This run uses the ASAP7 PDK with modified .lib files. The gates' delay, capacitance and power values were changed, so the results differ from those of the original ASAP7. The other PDK files (.lef, .gds, wire RC) are unchanged.

<file path="src/rtl/fifo_ctrl_pkg.sv">
// Shared definitions for the FIFO read-side burst controller.
// Latency: n/a (types and constants only).
// Backpressure: n/a.
package fifo_ctrl_pkg;

  typedef enum logic [1:0] {
    ST_IDLE  = 2'd0,
    ST_BURST = 2'd1,
    ST_DRAIN = 2'd2
  } state_t;

  localparam int DEF_PTR_WIDTH  = 3;
  localparam int DEF_DATA_WIDTH = 32;
  localparam int DEF_BURST_LEN  = 4;
  localparam int DEF_TIMEOUT    = 16;

endpackage

</file>
<file path="src/rtl/axis_skid_buf.sv">
// Two-entry output buffer; entry 0 is the head presented on out_*.
// Latency: a word written with in_vld is visible on out_vld the next cycle.
// Backpressure: no in_rdy; the writer must keep (count + in-flight - pop) <= 2.
// Ports: clk/rst (sync, active high), in_vld/in_dat write side,
//        out_vld/out_dat/out_rdy read side, count = stored words (0..2).
module axis_skid_buf #(
  parameter int WIDTH = 33
) (
  input  logic             clk,
  input  logic             rst,
  input  logic             in_vld,
  input  logic [WIDTH-1:0] in_dat,
  output logic             out_vld,
  output logic [WIDTH-1:0] out_dat,
  input  logic             out_rdy,
  output logic [1:0]       count
);

  logic [WIDTH-1:0] ent0_q, ent0_d;
  logic [WIDTH-1:0] ent1_q, ent1_d;
  logic [1:0]       cnt_q, cnt_d;
  logic [1:0]       cnt_pop;
  logic             pop;

  always_comb begin
    ent0_d  = ent0_q;
    ent1_d  = ent1_q;
    pop     = (cnt_q != 2'd0) && out_rdy;
    cnt_pop = cnt_q - {1'b0, pop};
    // Pop shifts entry 1 forward; a write then lands in the first free slot.
    if (pop) begin
      ent0_d = ent1_q;
    end
    if (in_vld) begin
      if (cnt_pop == 2'd0) begin
        ent0_d = in_dat;
      end else begin
        ent1_d = in_dat;
      end
    end
    cnt_d = cnt_pop + {1'b0, in_vld};
  end

  always_ff @(posedge clk) begin
    if (rst) begin
      ent0_q <= '0;
      ent1_q <= '0;
      cnt_q  <= 2'd0;
    end else begin
      ent0_q <= ent0_d;
      ent1_q <= ent1_d;
      cnt_q  <= cnt_d;
    end
  end

  assign out_vld = (cnt_q != 2'd0);
  assign out_dat = ent0_q;
  assign count   = cnt_q;

endmodule

</file>
<file path="src/rtl/fifo_rd_burst_ctrl.sv">
// Reads bursts from a FIFO read port and emits them on an AXI-Stream master with tlast per burst.
// Latency: fifo_rd -> rdata next cycle -> captured into buffer -> tvalid; 1 beat/cycle sustained.
// Backpressure: tready stalls hold the buffer; reads are throttled to keep <= 2 words outstanding.
// Ports: rclk/rrst (sync, active high), enable gates burst starts,
//        fifo_empty/fifo_usedw/fifo_rdata/fifo_rd FIFO read side,
//        m_axis_tdata/tvalid/tready/tlast stream side, busy = not IDLE.
module fifo_rd_burst_ctrl
  import fifo_ctrl_pkg::*;
#(
  parameter int PTR_WIDTH  = DEF_PTR_WIDTH,
  parameter int DATA_WIDTH = DEF_DATA_WIDTH,
  parameter int BURST_LEN  = DEF_BURST_LEN,
  parameter int TIMEOUT    = DEF_TIMEOUT
) (
  input  logic                  rclk,
  input  logic                  rrst,
  input  logic                  enable,
  input  logic                  fifo_empty,
  input  logic [PTR_WIDTH:0]    fifo_usedw,
  input  logic [DATA_WIDTH-1:0] fifo_rdata,
  output logic                  fifo_rd,
  output logic [DATA_WIDTH-1:0] m_axis_tdata,
  output logic                  m_axis_tvalid,
  input  logic                  m_axis_tready,
  output logic                  m_axis_tlast,
  output logic                  busy
);

  localparam int CNT_W = PTR_WIDTH + 1;
  localparam int TMR_W = (TIMEOUT > 1) ? $clog2(TIMEOUT) : 1;
  localparam logic [CNT_W-1:0] BURST_LEN_C = CNT_W'(BURST_LEN);
  localparam logic [TMR_W-1:0] TMR_LAST    = TMR_W'(TIMEOUT - 1);

  state_t           state_q, state_d;
  logic [CNT_W-1:0] rd_rem_q, rd_rem_d;
  logic [TMR_W-1:0] timer_q, timer_d;
  logic             inflight_q, inflight_d;
  logic             inflight_last_q, inflight_last_d;

  logic             start_full, start_part, last_rd, beat_acc;
  logic [1:0]       buf_cnt;
  logic [2:0]       occ;
  logic             buf_vld;
  logic [DATA_WIDTH:0] buf_dat;

  always_comb begin
    start_full = enable && (fifo_usedw >= BURST_LEN_C);
    // A zero usedw alongside a stale non-empty flag would start a burst that never ends.
    start_part = enable && !fifo_empty && (fifo_usedw != '0) &&
                 (fifo_usedw < BURST_LEN_C) && (timer_q == TMR_LAST);
    last_rd    = fifo_rd && (rd_rem_q == CNT_W'(1));
    beat_acc   = buf_vld && m_axis_tready;
    // Words held after this edge, before any new read; the popped beat frees its slot now.
    occ        = {1'b0, buf_cnt} + {2'b0, inflight_q} - {2'b0, beat_acc};
  end

  // State register
  always_ff @(posedge rclk) begin
    if (rrst) begin
      state_q <= ST_IDLE;
    end else begin
      state_q <= state_d;
    end
  end

  // Next-state logic
  always_comb begin
    state_d = state_q;
    case (state_q)
      ST_IDLE:  if (start_full || start_part) state_d = ST_BURST;
      ST_BURST: if (last_rd) state_d = ST_DRAIN;
      ST_DRAIN: if (beat_acc && m_axis_tlast) state_d = ST_IDLE;
      default:  state_d = ST_IDLE;
    endcase
  end

  // Outputs
  always_comb begin
    fifo_rd = (state_q == ST_BURST) && !fifo_empty && (rd_rem_q != '0) && (occ < 3'd2);
    busy    = (state_q != ST_IDLE);
  end

  // Counters and read pipeline
  always_comb begin
    rd_rem_d = rd_rem_q;
    if (state_q == ST_IDLE) begin
      if (start_full) begin
        rd_rem_d = BURST_LEN_C;
      end else if (start_part) begin
        rd_rem_d = fifo_usedw;
      end
    end else if (fifo_rd) begin
      rd_rem_d = rd_rem_q - CNT_W'(1);
    end

    // Saturates at the last value so a lagging usedw of 0 does not wrap the timer.
    timer_d = '0;
    if ((state_q == ST_IDLE) && !start_full && !start_part && !fifo_empty && enable) begin
      timer_d = (timer_q == TMR_LAST) ? timer_q : timer_q + TMR_W'(1);
    end

    inflight_d      = fifo_rd;
    inflight_last_d = last_rd;
  end

  always_ff @(posedge rclk) begin
    if (rrst) begin
      rd_rem_q        <= '0;
      timer_q         <= '0;
      inflight_q      <= 1'b0;
      inflight_last_q <= 1'b0;
    end else begin
      rd_rem_q        <= rd_rem_d;
      timer_q         <= timer_d;
      inflight_q      <= inflight_d;
      inflight_last_q <= inflight_last_d;
    end
  end

  // tlast travels with its word so partial bursts need no separate beat counter.
  axis_skid_buf #(
    .WIDTH(DATA_WIDTH + 1)
  ) u_skid (
    .clk    (rclk),
    .rst    (rrst),
    .in_vld (inflight_q),
    .in_dat ({inflight_last_q, fifo_rdata}),
    .out_vld(buf_vld),
    .out_dat(buf_dat),
    .out_rdy(m_axis_tready),
    .count  (buf_cnt)
  );

  assign m_axis_tvalid = buf_vld;
  assign m_axis_tdata  = buf_dat[DATA_WIDTH-1:0];
  assign m_axis_tlast  = buf_vld && buf_dat[DATA_WIDTH];

endmodule

</file>
<file path="config.mk">
export PLATFORM = asap7
export DESIGN_NAME = fifo_rd_burst_ctrl
export DESIGN_NICKNAME = d
export VERILOG_FILES = /design/src/rtl/fifo_ctrl_pkg.sv /design/src/rtl/axis_skid_buf.sv /design/src/rtl/fifo_rd_burst_ctrl.sv
export SDC_FILE = /design/constraint.sdc
export NUM_CORES = 1
export LEC_CHECK = 0
export ABC_AREA = 0
export BC_NLDM_LIB_FILES = /design/modified/asap7sc7p5t_AO_RVT_FF_nldm_211120.lib /design/modified/asap7sc7p5t_INVBUF_RVT_FF_nldm_220122.lib /design/modified/asap7sc7p5t_OA_RVT_FF_nldm_211120.lib /design/modified/asap7sc7p5t_SIMPLE_RVT_FF_nldm_211120.lib /design/modified/asap7sc7p5t_SEQ_RVT_FF_nldm_220123.lib
export BUFFER_PORTS_ARGS = -buffer_cell BUFx2_ASAP7_75t_R
export CAP_MARGIN = 0
export CORE_ASPECT_RATIO = 1.4
export CORE_MARGIN = 1
export CORE_UTILIZATION = 40
export CORNER = BC
export CTS_CLUSTER_DIAMETER = 10
export DETAILED_ROUTE_END_ITERATION = 7
export RECOVER_POWER = 25
export SYNTH_ARGS = -nofsm -noshare
export SYNTH_HDL_FRONTEND = slang
export SYNTH_SLANG_ARGS = --single-unit
</file>
<file path="constraint.sdc">
# times in ps, capacitances in fF
create_clock -name rclk -period 620 [get_ports rclk]
set_input_delay 93 -clock rclk [delete_from_list [all_inputs] [get_ports rclk]]
set_output_delay 93 -clock rclk [all_outputs]
set_load 1 [all_outputs]
</file>
<file path="asap7_excerpts/config.mk">
# From asap7/config.mk (excerpt)
# The design's config.mk overrides what is set with ?=.
export DONT_USE_CELLS          = *x1p*_ASAP7* *xp*_ASAP7*
export DONT_USE_CELLS          += SDF* ICG*
export IO_PLACER_H             ?= M4
export IO_PLACER_V             ?= M5
export MIN_ROUTING_LAYER       ?= M2
export MIN_CLK_ROUTING_LAYER   ?= M4
export MAX_ROUTING_LAYER       ?= M7
</file>
<file path="asap7_excerpts/tech.lef">
# From asap7/lef/asap7_tech_1x_201209.lef (excerpt)
LAYER M1
  TYPE ROUTING ;
  DIRECTION VERTICAL ;
  PITCH 0.036 ;
  WIDTH 0.018 ;
END M1
LAYER M2
  TYPE ROUTING ;
  DIRECTION HORIZONTAL ;
  WIDTH 0.018 ;
  PITCH 0.045 0.036 ;
END M2
LAYER M3
  TYPE ROUTING ;
  DIRECTION VERTICAL ;
  PITCH 0.036 ;
  WIDTH 0.018 ;
END M3
LAYER M4
  TYPE ROUTING ;
  DIRECTION HORIZONTAL ;
  PITCH 0.048 ;
  WIDTH 0.024 ;
END M4
LAYER M5
  TYPE ROUTING ;
  DIRECTION VERTICAL ;
  PITCH 0.048 ;
  WIDTH 0.024 ;
END M5
LAYER M6
  TYPE ROUTING ;
  DIRECTION HORIZONTAL ;
  PITCH 0.064 ;
  WIDTH 0.032 ;
END M6
LAYER M7
  TYPE ROUTING ;
  DIRECTION VERTICAL ;
  PITCH 0.064 ;
  WIDTH 0.032 ;
  TYPE ROUTING ;
  DIRECTION VERTICAL ;
END M7
# From asap7/lef/asap7sc7p5t_28_R_1x_220121a.lef (excerpt)
SITE asap7sc7p5t
  CLASS CORE ;
  SIZE 0.054 BY 0.270 ;
END asap7sc7p5t
</file>
<file path="asap7_excerpts/setRC.tcl">
# From asap7/setRC.tcl (excerpt)
# kohm/um and fF/um, for estimates until the routed wires are extracted.
set_layer_rc -layer M2 -resistance 4.62311E-02 -capacitance 1.84542E-01
set_layer_rc -layer M3 -resistance 3.63251E-02 -capacitance 1.53955E-01
set_layer_rc -layer M4 -resistance 2.03083E-02 -capacitance 1.89434E-01
set_layer_rc -layer M5 -resistance 1.93005E-02 -capacitance 1.71593E-01
set_layer_rc -layer M6 -resistance 1.18619E-02 -capacitance 1.76146E-01
set_layer_rc -layer M7 -resistance 1.25311E-02 -capacitance 1.47030E-01
set_wire_rc -signal -resistance 3.23151E-02 -capacitance 1.73323E-01
set_wire_rc -clock -resistance 5.13971E-02 -capacitance 1.44549E-01
</file>
<file path="asap7_excerpts/modified/cells.lib">
/* modified .lib: these are not the original PDK's values */
/* Excerpt of the modified library that the flow read. It holds, for a selection of cell families,
   the type with the most total area after synthesis. It also covers part of the worst setup path
   after layout. Some of that path's arcs have their delay table, with only the index points near
   the path's slews and loads. Further tables are examples, with their first few index points only.
   Units and nominal conditions, the same in each file, are given once. Everything else is left out.
   */
/* /design/modified/asap7sc7p5t_AO_RVT_FF_nldm_211120.lib (modified) */
library (asap7sc7p5t_AO_RVT_FF_nldm_211120) {
  delay_model : table_lookup;
  capacitive_load_unit (1,ff);
  leakage_power_unit : "1pW";
  time_unit : "1ps";
  voltage_unit : "1V";
  input_threshold_pct_fall : 50;
  input_threshold_pct_rise : 50;
  nom_voltage : 0.77;
  output_threshold_pct_fall : 50;
  output_threshold_pct_rise : 50;
  slew_lower_threshold_pct_fall : 10;
  slew_lower_threshold_pct_rise : 10;
  slew_upper_threshold_pct_fall : 90;
  slew_upper_threshold_pct_rise : 90;
  lu_table_template (delay_template_7x7_x1) {
    variable_1 : input_net_transition;
    variable_2 : total_output_net_capacitance;
  }
  power_lut_template (power_template_7x7_x1) {
    variable_1 : input_transition_time;
    variable_2 : total_output_net_capacitance;
  }
  cell (AO21x1_ASAP7_75t_R) {
    area : 0.08748;
    pin (Y) {
      direction : output;
      function : "(A1 * A2) + (B)";
      timing () {
        related_pin : "A2";
        timing_sense : positive_unate;
        timing_type : combinational;
        cell_fall (delay_template_7x7_x1) {
          index_1 ("40, 80, 160");
          index_2 ("1.44, 2.88, 5.76, 11.52");
          values ( \
            "26.4712, 30.802, 38.7809, 54.0141", \
            "32.6199, 37.0982, 45.1035, 60.4036", \
            "41.5541, 46.2591, 54.3496, 69.6037" \
          );
        }
      }
    }
    pin (A1) {
      direction : input;
      capacitance : 0.719209;
    }
    pin (A2) {
      direction : input;
      capacitance : 0.735641;
    }
    pin (B) {
      direction : input;
      capacitance : 0.735977;
    }
  }
  cell (AOI211x1_ASAP7_75t_R) {
    area : 0.17496;
    leakage_power () {
      value : 31.6207;
    }
    pin (Y) {
      direction : output;
      function : "(!A1 * !B * !C) + (!A2 * !B * !C)";
      internal_power () {
        related_pin : "C";
        when : "(!A1 * !A2 * !B)";
        rise_power (power_template_7x7_x1) {
          index_1 ("5, 10, 20");
          index_2 ("0.72, 1.44, 2.88");
          values ( \
            "0.305918, 0.311252, 0.316056", \
            "0.299094, 0.302716, 0.307668", \
            "0.297724, 0.299327, 0.304974" \
          );
        }
      }
    }
    pin (A1) {
      direction : input;
      capacitance : 1.06229;
    }
    pin (A2) {
      direction : input;
      capacitance : 1.15652;
    }
    pin (B) {
      direction : input;
      capacitance : 1.13108;
    }
    pin (C) {
      direction : input;
      capacitance : 1.22923;
    }
  }
  cell (AOI21x1_ASAP7_75t_R) {
    area : 0.11664;
    pin (Y) {
      direction : output;
      function : "(!A1 * !B) + (!A2 * !B)";
      timing () {
        related_pin : "A2";
        timing_sense : negative_unate;
        timing_type : combinational;
        cell_rise (delay_template_7x7_x1) {
          index_1 ("20, 40");
          index_2 ("1.44, 2.88");
          values ( \
            "14.4246, 18.9421", \
            "17.8863, 23.143" \
          );
        }
      }
    }
    pin (A1) {
      direction : input;
      capacitance : 1.43816;
    }
    pin (A2) {
      direction : input;
      capacitance : 1.26413;
    }
    pin (B) {
      direction : input;
      capacitance : 1.44028;
    }
  }
}
/* /design/modified/asap7sc7p5t_INVBUF_RVT_FF_nldm_220122.lib (modified) */
library (asap7sc7p5t_INVBUF_RVT_FF_nldm_211120) {
  lu_table_template (delay_template_7x7_x1) {
    variable_1 : input_net_transition;
    variable_2 : total_output_net_capacitance;
  }
  cell (BUFx2_ASAP7_75t_R) {
    area : 0.0729;
    leakage_power () {
      value : 58.2757;
    }
    pin (Y) {
      direction : output;
      function : "A";
      timing () {
        related_pin : "A";
        timing_sense : positive_unate;
        timing_type : combinational;
        cell_fall (delay_template_7x7_x1) {
          index_1 ("5, 10, 20, 40");
          index_2 ("1.44, 2.88, 5.76, 11.52, 23.04, 46.08");
          values ( \
            "20.6285, 24.0325, 29.9083, 40.599, 61.3254, 102.573", \
            "23.1508, 26.5575, 32.3882, 43.0756, 63.825, 105.059", \
            "27.9642, 31.3843, 37.2192, 47.8416, 68.5796, 109.841", \
            "35.2862, 38.9055, 44.9394, 55.7013, 76.4658, 117.693" \
          );
        }
      }
    }
    pin (A) {
      direction : input;
      capacitance : 0.594353;
    }
  }
  cell (INVx1_ASAP7_75t_R) {
    area : 0.04374;
    leakage_power () {
      value : 22.179;
    }
    pin (Y) {
      direction : output;
      function : "!A";
      timing () {
        related_pin : "A";
        timing_sense : negative_unate;
        timing_type : combinational;
        cell_rise (delay_template_7x7_x1) {
          index_1 ("5, 10");
          index_2 ("0.72, 1.44");
          values ( \
            "10.6565, 14.7085", \
            "13.6891, 18.1589" \
          );
        }
      }
    }
    pin (A) {
      direction : input;
      capacitance : 0.868319;
    }
  }
}
/* /design/modified/asap7sc7p5t_OA_RVT_FF_nldm_211120.lib (modified) */
library (asap7sc7p5t_OA_RVT_FF_nldm_211120) {
  lu_table_template (delay_template_7x7_x1) {
    variable_1 : input_net_transition;
    variable_2 : total_output_net_capacitance;
  }
  cell (OA211x2_ASAP7_75t_R) {
    area : 0.11664;
    leakage_power () {
      value : 52.7376;
    }
    pin (Y) {
      direction : output;
      function : "(A1 * B * C) + (A2 * B * C)";
      timing () {
        related_pin : "A1";
        timing_sense : positive_unate;
        timing_type : combinational;
        cell_rise (delay_template_7x7_x1) {
          index_1 ("5, 10, 20");
          index_2 ("1.44, 2.88, 5.76");
          values ( \
            "29.6193, 34.0326, 41.3216", \
            "31.7914, 36.0583, 43.3824", \
            "35.9735, 40.344, 47.6405" \
          );
        }
      }
    }
    pin (A1) {
      direction : input;
      capacitance : 0.514108;
    }
    pin (A2) {
      direction : input;
      capacitance : 0.541898;
    }
    pin (B) {
      direction : input;
      capacitance : 0.415166;
    }
    pin (C) {
      direction : input;
      capacitance : 0.424898;
    }
  }
}
/* /design/modified/asap7sc7p5t_SIMPLE_RVT_FF_nldm_211120.lib (modified) */
library (asap7sc7p5t_SIMPLE_RVT_FF_nldm_250407) {
  lu_table_template (delay_template_7x7) {
    variable_1 : input_net_transition;
    variable_2 : total_output_net_capacitance;
  }
  power_lut_template (power_template_7x7) {
    variable_1 : input_transition_time;
    variable_2 : total_output_net_capacitance;
  }
  cell (AND3x1_ASAP7_75t_R) {
    area : 0.08748;
    cell_leakage_power : 25.1481;
    leakage_power () {
      value : 25.1481;
    }
    pin (Y) {
      direction : output;
      function : "(A * B * C)";
      timing () {
        related_pin : "A";
        timing_sense : positive_unate;
        timing_type : combinational;
        cell_rise (delay_template_7x7) {
          index_1 ("5, 10, 20");
          index_2 ("0.72, 1.44");
          values ( \
            "20.043, 23.3005", \
            "21.6409, 24.8803", \
            "24.8082, 28.0646" \
          );
        }
      }
      internal_power () {
        related_pin : "C";
        rise_power (power_template_7x7) {
          index_1 ("5, 10");
          index_2 ("0.72, 1.44, 2.88");
          values ( \
            "0.257109, 0.264091, 0.272516", \
            "0.249527, 0.256434, 0.264886" \
          );
        }
      }
    }
    pin (A) {
      direction : input;
      capacitance : 0.725187;
    }
    pin (B) {
      direction : input;
      capacitance : 0.679816;
    }
    pin (C) {
      direction : input;
      capacitance : 0.716413;
    }
  }
  cell (NAND2x1_ASAP7_75t_R) {
    area : 0.08748;
    cell_leakage_power : 38.7021;
    leakage_power () {
      value : 38.7021;
    }
    pin (Y) {
      direction : output;
      function : "(!A) + (!B)";
      timing () {
        related_pin : "A";
        timing_sense : negative_unate;
        timing_type : combinational;
        cell_rise (delay_template_7x7) {
          index_1 ("5, 10, 20");
          index_2 ("0.72, 1.44, 2.88");
          values ( \
            "9.53858, 12.0014, 16.7886", \
            "11.5546, 14.0321, 18.852", \
            "15.122, 18.0698, 23.0797" \
          );
        }
      }
    }
    pin (A) {
      direction : input;
      capacitance : 1.08977;
    }
    pin (B) {
      direction : input;
      capacitance : 1.09136;
    }
  }
  cell (NOR2x1_ASAP7_75t_R) {
    area : 0.08748;
    cell_leakage_power : 19.7253;
    leakage_power () {
      value : 19.7253;
    }
    pin (Y) {
      direction : output;
      function : "(!A * !B)";
      timing () {
        related_pin : "A";
        timing_sense : negative_unate;
        timing_type : combinational;
        cell_fall (delay_template_7x7) {
          index_1 ("20, 40");
          index_2 ("0.72, 1.44, 2.88, 5.76");
          values ( \
            "17.3373, 21.015, 27.1831, 38.1691", \
            "22.3172, 27.157, 35.173, 48.2477" \
          );
        }
      }
    }
    pin (A) {
      direction : input;
      capacitance : 1.13302;
    }
    pin (B) {
      direction : input;
      capacitance : 1.14836;
    }
  }
  cell (OR4x1_ASAP7_75t_R) {
    area : 0.10206;
    cell_leakage_power : 36.1938;
    leakage_power () {
      value : 36.1938;
    }
    pin (Y) {
      direction : output;
      function : "(A) + (B) + (C) + (D)";
      timing () {
        related_pin : "A";
        timing_sense : positive_unate;
        timing_type : combinational;
        cell_rise (delay_template_7x7) {
          index_1 ("5, 10");
          index_2 ("0.72, 1.44, 2.88");
          values ( \
            "11.5795, 13.9703, 18.4542", \
            "13.234, 15.6277, 20.1247" \
          );
        }
      }
    }
    pin (A) {
      direction : input;
      capacitance : 0.886856;
    }
    pin (B) {
      direction : input;
      capacitance : 0.828421;
    }
    pin (C) {
      direction : input;
      capacitance : 0.826651;
    }
    pin (D) {
      direction : input;
      capacitance : 0.851098;
    }
  }
  cell (XNOR2x2_ASAP7_75t_R) {
    area : 0.16038;
    cell_leakage_power : 77.1825;
    leakage_power () {
      value : 77.1825;
    }
    pin (Y) {
      direction : output;
      function : "(A * B) + (!A * !B)";
      timing () {
        related_pin : "A";
        timing_sense : non_unate;
        timing_type : combinational;
        cell_rise (delay_template_7x7) {
          index_1 ("5, 10");
          index_2 ("1.44, 2.88, 5.76");
          values ( \
            "37.3235, 41.4049, 48.7323", \
            "39.4033, 43.4943, 50.8144" \
          );
        }
      }
    }
    pin (A) {
      direction : input;
      capacitance : 1.27704;
    }
    pin (B) {
      direction : input;
      capacitance : 1.19692;
    }
  }
}
/* /design/modified/asap7sc7p5t_SEQ_RVT_FF_nldm_220123.lib (modified) */
library (asap7sc7p5t_SEQ_RVT_FF_nldm_220123) {
  lu_table_template (delay_template_7x7) {
    variable_1 : input_net_transition;
    variable_2 : total_output_net_capacitance;
  }
  power_lut_template (passive_power_template_7x1) {
    variable_1 : input_transition_time;
  }
  cell (DFFHQNx1_ASAP7_75t_R) {
    area : 0.2916;
    leakage_power () {
      value : 60.2792;
    }
    pin (QN) {
      direction : output;
      function : "IQN";
      timing () {
        related_pin : "CLK";
        timing_sense : non_unate;
        timing_type : rising_edge;
        cell_rise (delay_template_7x7) {
          index_1 ("5, 10");
          index_2 ("0.72, 1.44");
          values ( \
            "36.7928, 40.424", \
            "38.5073, 42.095" \
          );
        }
      }
    }
    pin (CLK) {
      direction : input;
      capacitance : 0.678613;
      internal_power () {
        when : "(!D * !QN)";
        fall_power (passive_power_template_7x1) {
          index_1 ("5, 10, 20");
          values ( \
            "0.613148, 0.608199, 0.603794" \
          );
        }
      }
    }
    pin (D) {
      direction : input;
      capacitance : 0.807755;
    }
    ff (IQN,IQNN) {
      clocked_on : "CLK";
      next_state : "!D";
    }
  }
}
</file>
# results with the modified .lib
* Word level (Yosys, flattened, before mapping)
Cells that the tools add are included.
** Operators by class
- Add/subtract/negate cells :: 6
- Order comparisons :: 3
- Equal/unequal tests :: 8
- Muxes and demuxes :: 11
- Bitwise gates (word level) :: 2
- Reductions and logical operators :: 31
** Operators with widths (count)
- $mux W33 :: 3
- $logic_and A1 B1 Y1 :: 16
- $mux W4 :: 4
- $reduce_bool A4 Y1 :: 2
- $mux W2 :: 3
- $ne A2 B2 Y1 const B :: 3
- $pmux W2 S3 :: 1
- $reduce_bool A2 Y1 :: 3
- $add A4 B1 Y4 const B :: 1
- $eq A4 B1 Y1 const B :: 1
- $eq A4 B4 Y1 const B :: 1
- $ge A4 B3 Y1 const B :: 1
- $logic_not A2 Y1 :: 2
- $lt A4 B3 Y1 const B :: 1
- $reduce_and A2 Y1 :: 2
- $sub A4 B1 Y4 const B :: 1
- $add A2 B1 Y3 :: 1
- $logic_not A1 Y1 :: 3
- $lt A3 B2 Y1 const B :: 1
- $ne A3 B3 Y1 const B :: 1
- $reduce_and A3 Y1 :: 1
- $sub A3 B1 Y3 :: 1
- $add A2 B1 Y2 :: 1
- $eq A2 B1 Y1 const B :: 1
- 5 further kinds :: 6
** Storage, ports and cells
- Flip-flop bits (word level) :: 80
- Input port bits :: 41
- Output and inout port bits :: 36

* Longest topological paths before layout
- Depth after elaboration :: 11
- Mapped depth :: 7
- Depth with buffers taken out :: 4

* Hierarchy
Synthesis repeated with hierarchy kept, for this count alone.
** Second synthesis, totals
- Cell total of the unflattened synthesis :: 438
- Area total of the unflattened synthesis :: 59.195 um^2
** Modules (own cells, without submodules)
- axis_skid_buf :: times used 1, cells each 349, area each 47.662 um^2, seq. area each 19.829 um^2
- fifo_rd_burst_ctrl :: times used 1, cells each 89, area each 11.533 um^2, seq. area each 3.499 um^2

* Worst setup path after synthesis
Ideal clock, no wire load.
- Path type :: input -> output
- Start :: input port m_axis_tready
- End :: output port fifo_rd
- Arrival :: 198.0 ps
- Data required time :: 527.0 ps
- Setup slack :: 329.0 ps
- Stages on the path :: 4
- Path buffers :: 1
- Cell sequence :: BUFx2 -> AO21x1 -> AOI21x1 -> NOR2x1
** Between the ends
- Word-level cells in the longest chain between the ends :: 4
** RTL lines
- from (decl) :: RTL line fifo_rd_burst_ctrl.sv:24 : input logic m_axis_tready,
- $logic_and A1 B1 Y1 :: RTL line fifo_rd_burst_ctrl.sv:52 : beat_acc = buf_vld && m_axis_tready;
- $sub A3 B1 Y3 :: RTL line fifo_rd_burst_ctrl.sv:54 : occ = {1'b0, buf_cnt} + {2'b0, inflight_q} - {2'b0, beat_acc};
- $lt A3 B2 Y1 :: RTL line fifo_rd_burst_ctrl.sv:79 : fifo_rd = (state_q == ST_BURST) && !fifo_empty && (rd_rem_q != '0) && (occ < 3'd2);
- $logic_and A1 B1 Y1 :: RTL line fifo_rd_burst_ctrl.sv:79
- to (decl) :: RTL line fifo_rd_burst_ctrl.sv:21 : output logic fifo_rd,
No other way between the ends.

* Final worst setup path
Ends and elaborated chain as after synthesis.

* Cells and area after synthesis, for the excerpt's cell types
** Instances and area
- DFFHQNx1 :: count 80, area 23.328 um^2
- AND3x1 :: count 72, area 6.299 um^2
- AOI211x1 :: count 35, area 6.124 um^2
- OA211x2 :: count 35, area 4.082 um^2
- BUFx2 :: count 53, area 3.864 um^2
- NAND2x1 :: count 39, area 3.412 um^2
- INVx1 :: count 43, area 1.881 um^2
- XNOR2x2 :: count 3, area 0.481 um^2
- NOR2x1 :: count 4, area 0.350 um^2
- AO21x1 :: count 3, area 0.262 um^2
- AOI21x1 :: count 2, area 0.233 um^2
- OR4x1 :: count 2, area 0.204 um^2
- other types (18) :: count 84, area 9.827 um^2
- total :: count 455, area 60.347 um^2

* Slew, load and delay along the final worst setup path
Loads are pin plus wire capacitance. Wire resistance can move a delay away from a plain table lookup.
** Start of the path
- Path type :: input -> output
- Input arrival :: 93.0 ps
** Arc by arc
- BUFx2 :: timing arc A->Y, edge in and out fall->fall, input wire delay 0.0 ps, slew at the input 0.1 ps, fanout 2, load 1.56 fF, arc delay 18.4 ps, arrival at the output 111.4 ps
- BUFx2 :: timing arc A->Y, edge in and out fall->fall, input wire delay 0.2 ps, slew at the input 11.2 ps, fanout 37, load 34.46 fF, arc delay 82.6 ps, arrival at the output 194.2 ps
- AO21x1 :: timing arc A2->Y, edge in and out fall->fall, input wire delay 1.8 ps, slew at the input 146.0 ps, fanout 3, load 3.48 fF, arc delay 46.2 ps, arrival at the output 242.2 ps
- AOI21x1 :: timing arc A2->Y, edge in and out fall->rise, input wire delay 0.4 ps, slew at the input 26.0 ps, fanout 3, load 2.85 fF, arc delay 20.0 ps, arrival at the output 262.5 ps
- NOR2x1 :: timing arc A->Y, edge in and out rise->fall, input wire delay 0.3 ps, slew at the input 30.8 ps, fanout 3, load 2.46 fF, arc delay 29.3 ps, arrival at the output 292.1 ps
- BUFx2 :: timing arc A->Y, edge in and out fall->fall, input wire delay 0.4 ps, slew at the input 34.3 ps, fanout 1, load 1.19 fF, arc delay 32.5 ps, arrival at the output 325.0 ps
** End of the path
- Arrival :: 325.1 ps
- Data required time :: 527.0 ps
- Setup slack :: 201.9 ps

# results with the modified .lib
==> results.yml <==
sta:
  tightest_slew_ps: 289.0
  fin_ws_ps: 201.9
  fmax_mhz: 2392
  rsz0062_at_grt: "false"
  relSlewSlack: 0.09673
  min_period_over_period: 0.6744
  fin_skew_ps: 4.086
  tns_ps: 0
  drv_slew: 0
  finalSetupViolCount: 0
  hold_viol_final: 0
  fin_crit_ps: 418.1
setup_path:
  crit_path_cell_trace: "BUFx2, BUFx2, AO21x1, AOI21x1, NOR2x1, BUFx2"
  max_stage_delay_ps: 83
  critPathLaunch: "m_axis_tready"
  crit_path_end_kind: "output port"
  worstPathArrival_ps: 325
  cp_common_cell: "BUFx2"
  slowest_stage: "BUFx2"
  rr_worst_depth: 4
  start_kind: "primary input"
  path_class: "primary input to output port"
  timing.rr.start: "inflight_q"
  r2r_slack_ps: 264
  crit_path_end: "fifo_rd"
  r2r_end: "u_skid.out_dat[16]"
  required_ps: 527
  worstPathMaxFanout: 37
detailed_routing:
  viasPerCell: 6.847
  drc: 0
  wl_um: 1155
  final_antenna_net_count: 0
  drt-initial-drc-count: 106
  routedWlPerCell_um: 1.968
  first_pass_iters: 3
  vias: 4019
die:
  start_util: 0.4089
  io_pins: 77
  design.core.area_um2: 147.6
  die_h_um: 16.53
  die_area_um2: 204.7
  row_count: 53
  fp.dieW_um: 12.38
pwr:
  p_clk_frac: 0.426
  ir_drop_uv: 1644
  p_int_uw: 262.6
  p_seq_frac: 0.461
  p_per_area_nw_per_um2: 5758
  leakage_uw: 0.01960
  switchingPower_uw: 116.9
  swShare: 0.3080
  p_comb_frac: 0.113
cts:
  cts_buffers: 9
  cts-resized-gates: 0
  cts_root_buf: "BUFx4"
  postCtsSetupBuffers: 0
  clk_pin_slew_ps: 33
  h-tree-depth: 3
  cts_tree: "built"
  ctsHoldBuffers: 0
  clock-sinks: 80
  cts_buffer_depth: 2
  clk_latency_ps: 78
final_layout:
  nets: 517
  nFillCells: 760
  antennaDiodeCount: 0
  synthToLayoutAreaGrowth_pct: 9.204
  layoutNonFillerInstCount: 587
  drive_gt1_frac: 0.3867
min_path:
  hold_class: "primary input to register"
synthesis:
  synthTopCellsByArea: "DFFHQNx1, AND3x1, AOI211x1, OA211x2, OA21x2"
  synth.avg_cell_area_um2: 0.1326
  ys.flop_type: "DFFHQNx1"
  ys_types: 30
  synth_top_area_share: 0.3866
  async_reset_ff_frac: 0
  yosysTopAreaCell: "DFFHQNx1"
  synth_nets: 496
  synth_seq_area_share: 0.3866
  postSynthCellCount: 455
  synth-seq-cells: 80
  ys.warnings.count: 1
  synthesis.area_um2: 60.35
flow_run:
  cap_violations: 0
global_routing:
  grt_pass1_vias: 3926
  grt_util_all_layers: 0.07027
  grt_pass1_wl_um: 1879
  grt_max_degree: 68
  grt.overflow.total: 0
status:
  status: "complete, no violations"
placement:
  place_congestion: 0.5228
  dp_slack_ps: 220.3
  port-buffer-count: 76
  hpwl_um: 721.5
  dp.cells: 571
## worst max-delay path, delay by kind of cell
| family | cells | cell delay [ps] |
|---|---|---|
| buf+inv | 3 | 134 |
| compound gates | 2 | 66 |
| simple gates | 1 | 29 |
## per-stage QoR
stage               total power, uW  hold WS [ps]  cell area [um2]    util
floorplan                     214.3         42.46            60.35       -
global placement              224.0         45.34            63.42  0.4297
detailed placement            224.3         46.43            63.42  0.4297
CTS                           381.0         27.90            65.95  0.4468
global route                  388.5         23.59            65.90  0.4465
finish                        379.5         26.89            65.90  0.4465
## cell usage in the layout, fill, tap and decap left out
cell type | synthesis | final
AND2x2 | 4 | 4
AND2x4 | 1 | 1
AND3x1 | 72 | 72
AND4x1 | 6 | 6
AO21x1 | 3 | 3
AO221x1 | 3 | 3
AO32x1 | 1 | 1
AOI211x1 | 35 | 35
AOI21x1 | 2 | 2
AOI221x1 | 2 | 2
BUFx2 | 53 | 78
BUFx24 | 0 | 3
BUFx3 | 5 | 3
BUFx4 | 0 | 9
DFFHQNx1 | 80 | 80
INVx1 | 43 | 42
INVx2 | 0 | 3
INVx4 | 0 | 1
NAND2x1 | 39 | 38
NAND2x2 | 0 | 1
NOR2x1 | 4 | 4
OA211x2 | 35 | 35
OA21x2 | 39 | 39
OA221x2 | 3 | 3
OAI21x1 | 2 | 2
OR2x2 | 1 | 1
OR2x6 | 1 | 1
OR3x1 | 2 | 2
OR4x1 | 2 | 2
OR5x1 | 1 | 1
XNOR2x2 | 3 | 3
XOR2x2 | 1 | 1
## kinds of logic after synthesis
family / Yosys count / synth area share
simple gates: 133 / 0.1976
compound gates: 125 / 0.2747
buf+inv: 113 / 0.1305
flops: 80 / 0.3866
xor+xnor: 4 / 0.01063
## worst min path at each step
stage,startpoint,to,slack (ps),cells past startpoint
final,rrst,rd_rem_q[3],27,2
after global routing,rrst,rd_rem_q[3],24,2
after CTS,rrst,rd_rem_q[3],28,2
after detailed placement,rd_rem_q[3],rd_rem_q[3],46,1
after global placement,rd_rem_q[3],rd_rem_q[3],45,1
after floorplan,rd_rem_q[3],rd_rem_q[3],42,1
## per-layer routing
| layer | wire length [um] | GRT usage | vias up |
|---|---|---|---|
| M7 | 0 | 0 | - |
| M6 | 0 | 0 | 0 |
| M5 | 49 | 0.02700 | 0 |
| M4 | 78 | 0.01998 | 59 |
| M3 | 580 | 0.1419 | 215 |
| M2 | 447 | 0.1539 | 2142 |
| M1 | - | - | 1603 |
## synth_stat cells (4+ instances only)
master	number
BUFx3	5
INVx1	43
OA21x2	39
BUFx2	53
BUFx4f	6
AND4x1	6
DFFHQNx1	80
BUFx6f	5
AND3x1	72
NAND2x1	39
NOR2x1	4
AND2x2	4
AOI211x1	35
OA211x2	35
## state kept, by name, indices dropped and copies added (netlist names)
signal           flops
inflight_last_q      1
inflight_q           1
rd_rem_q             4
state_q              2
timer_q              4
u_skid.count         2
u_skid.ent1_q       33
u_skid.out_dat      33
## power groups by stage
stage	clock (uW)	sequential [uW]	combinational [uW]
floorplan	0	180	34.7
global placement	0	181	42.9
detailed placement	0	181	43.1
CTS	163	175	43.3
global route	168	175	45.4
finish	162	175	43.1
## final cells by class
| class | count | area (um2) | share of cell area |
|---|---|---|---|
| clock inverter | 3 | 0.2041 | 0.003097 |
| clock buffer | 13 | 2.318 | 0.03518 |
| tap | 106 | 3.091 | 0.04690 |
| multi-input combinational | 262 | 29.20 | 0.4431 |
| sequential | 80 | 23.33 | 0.3540 |
| timing repair buffer | 80 | 5.861 | 0.08894 |
| inverter | 43 | 1.895 | 0.02876 |
No activity file was read; power rests on OpenSTA's default activity.
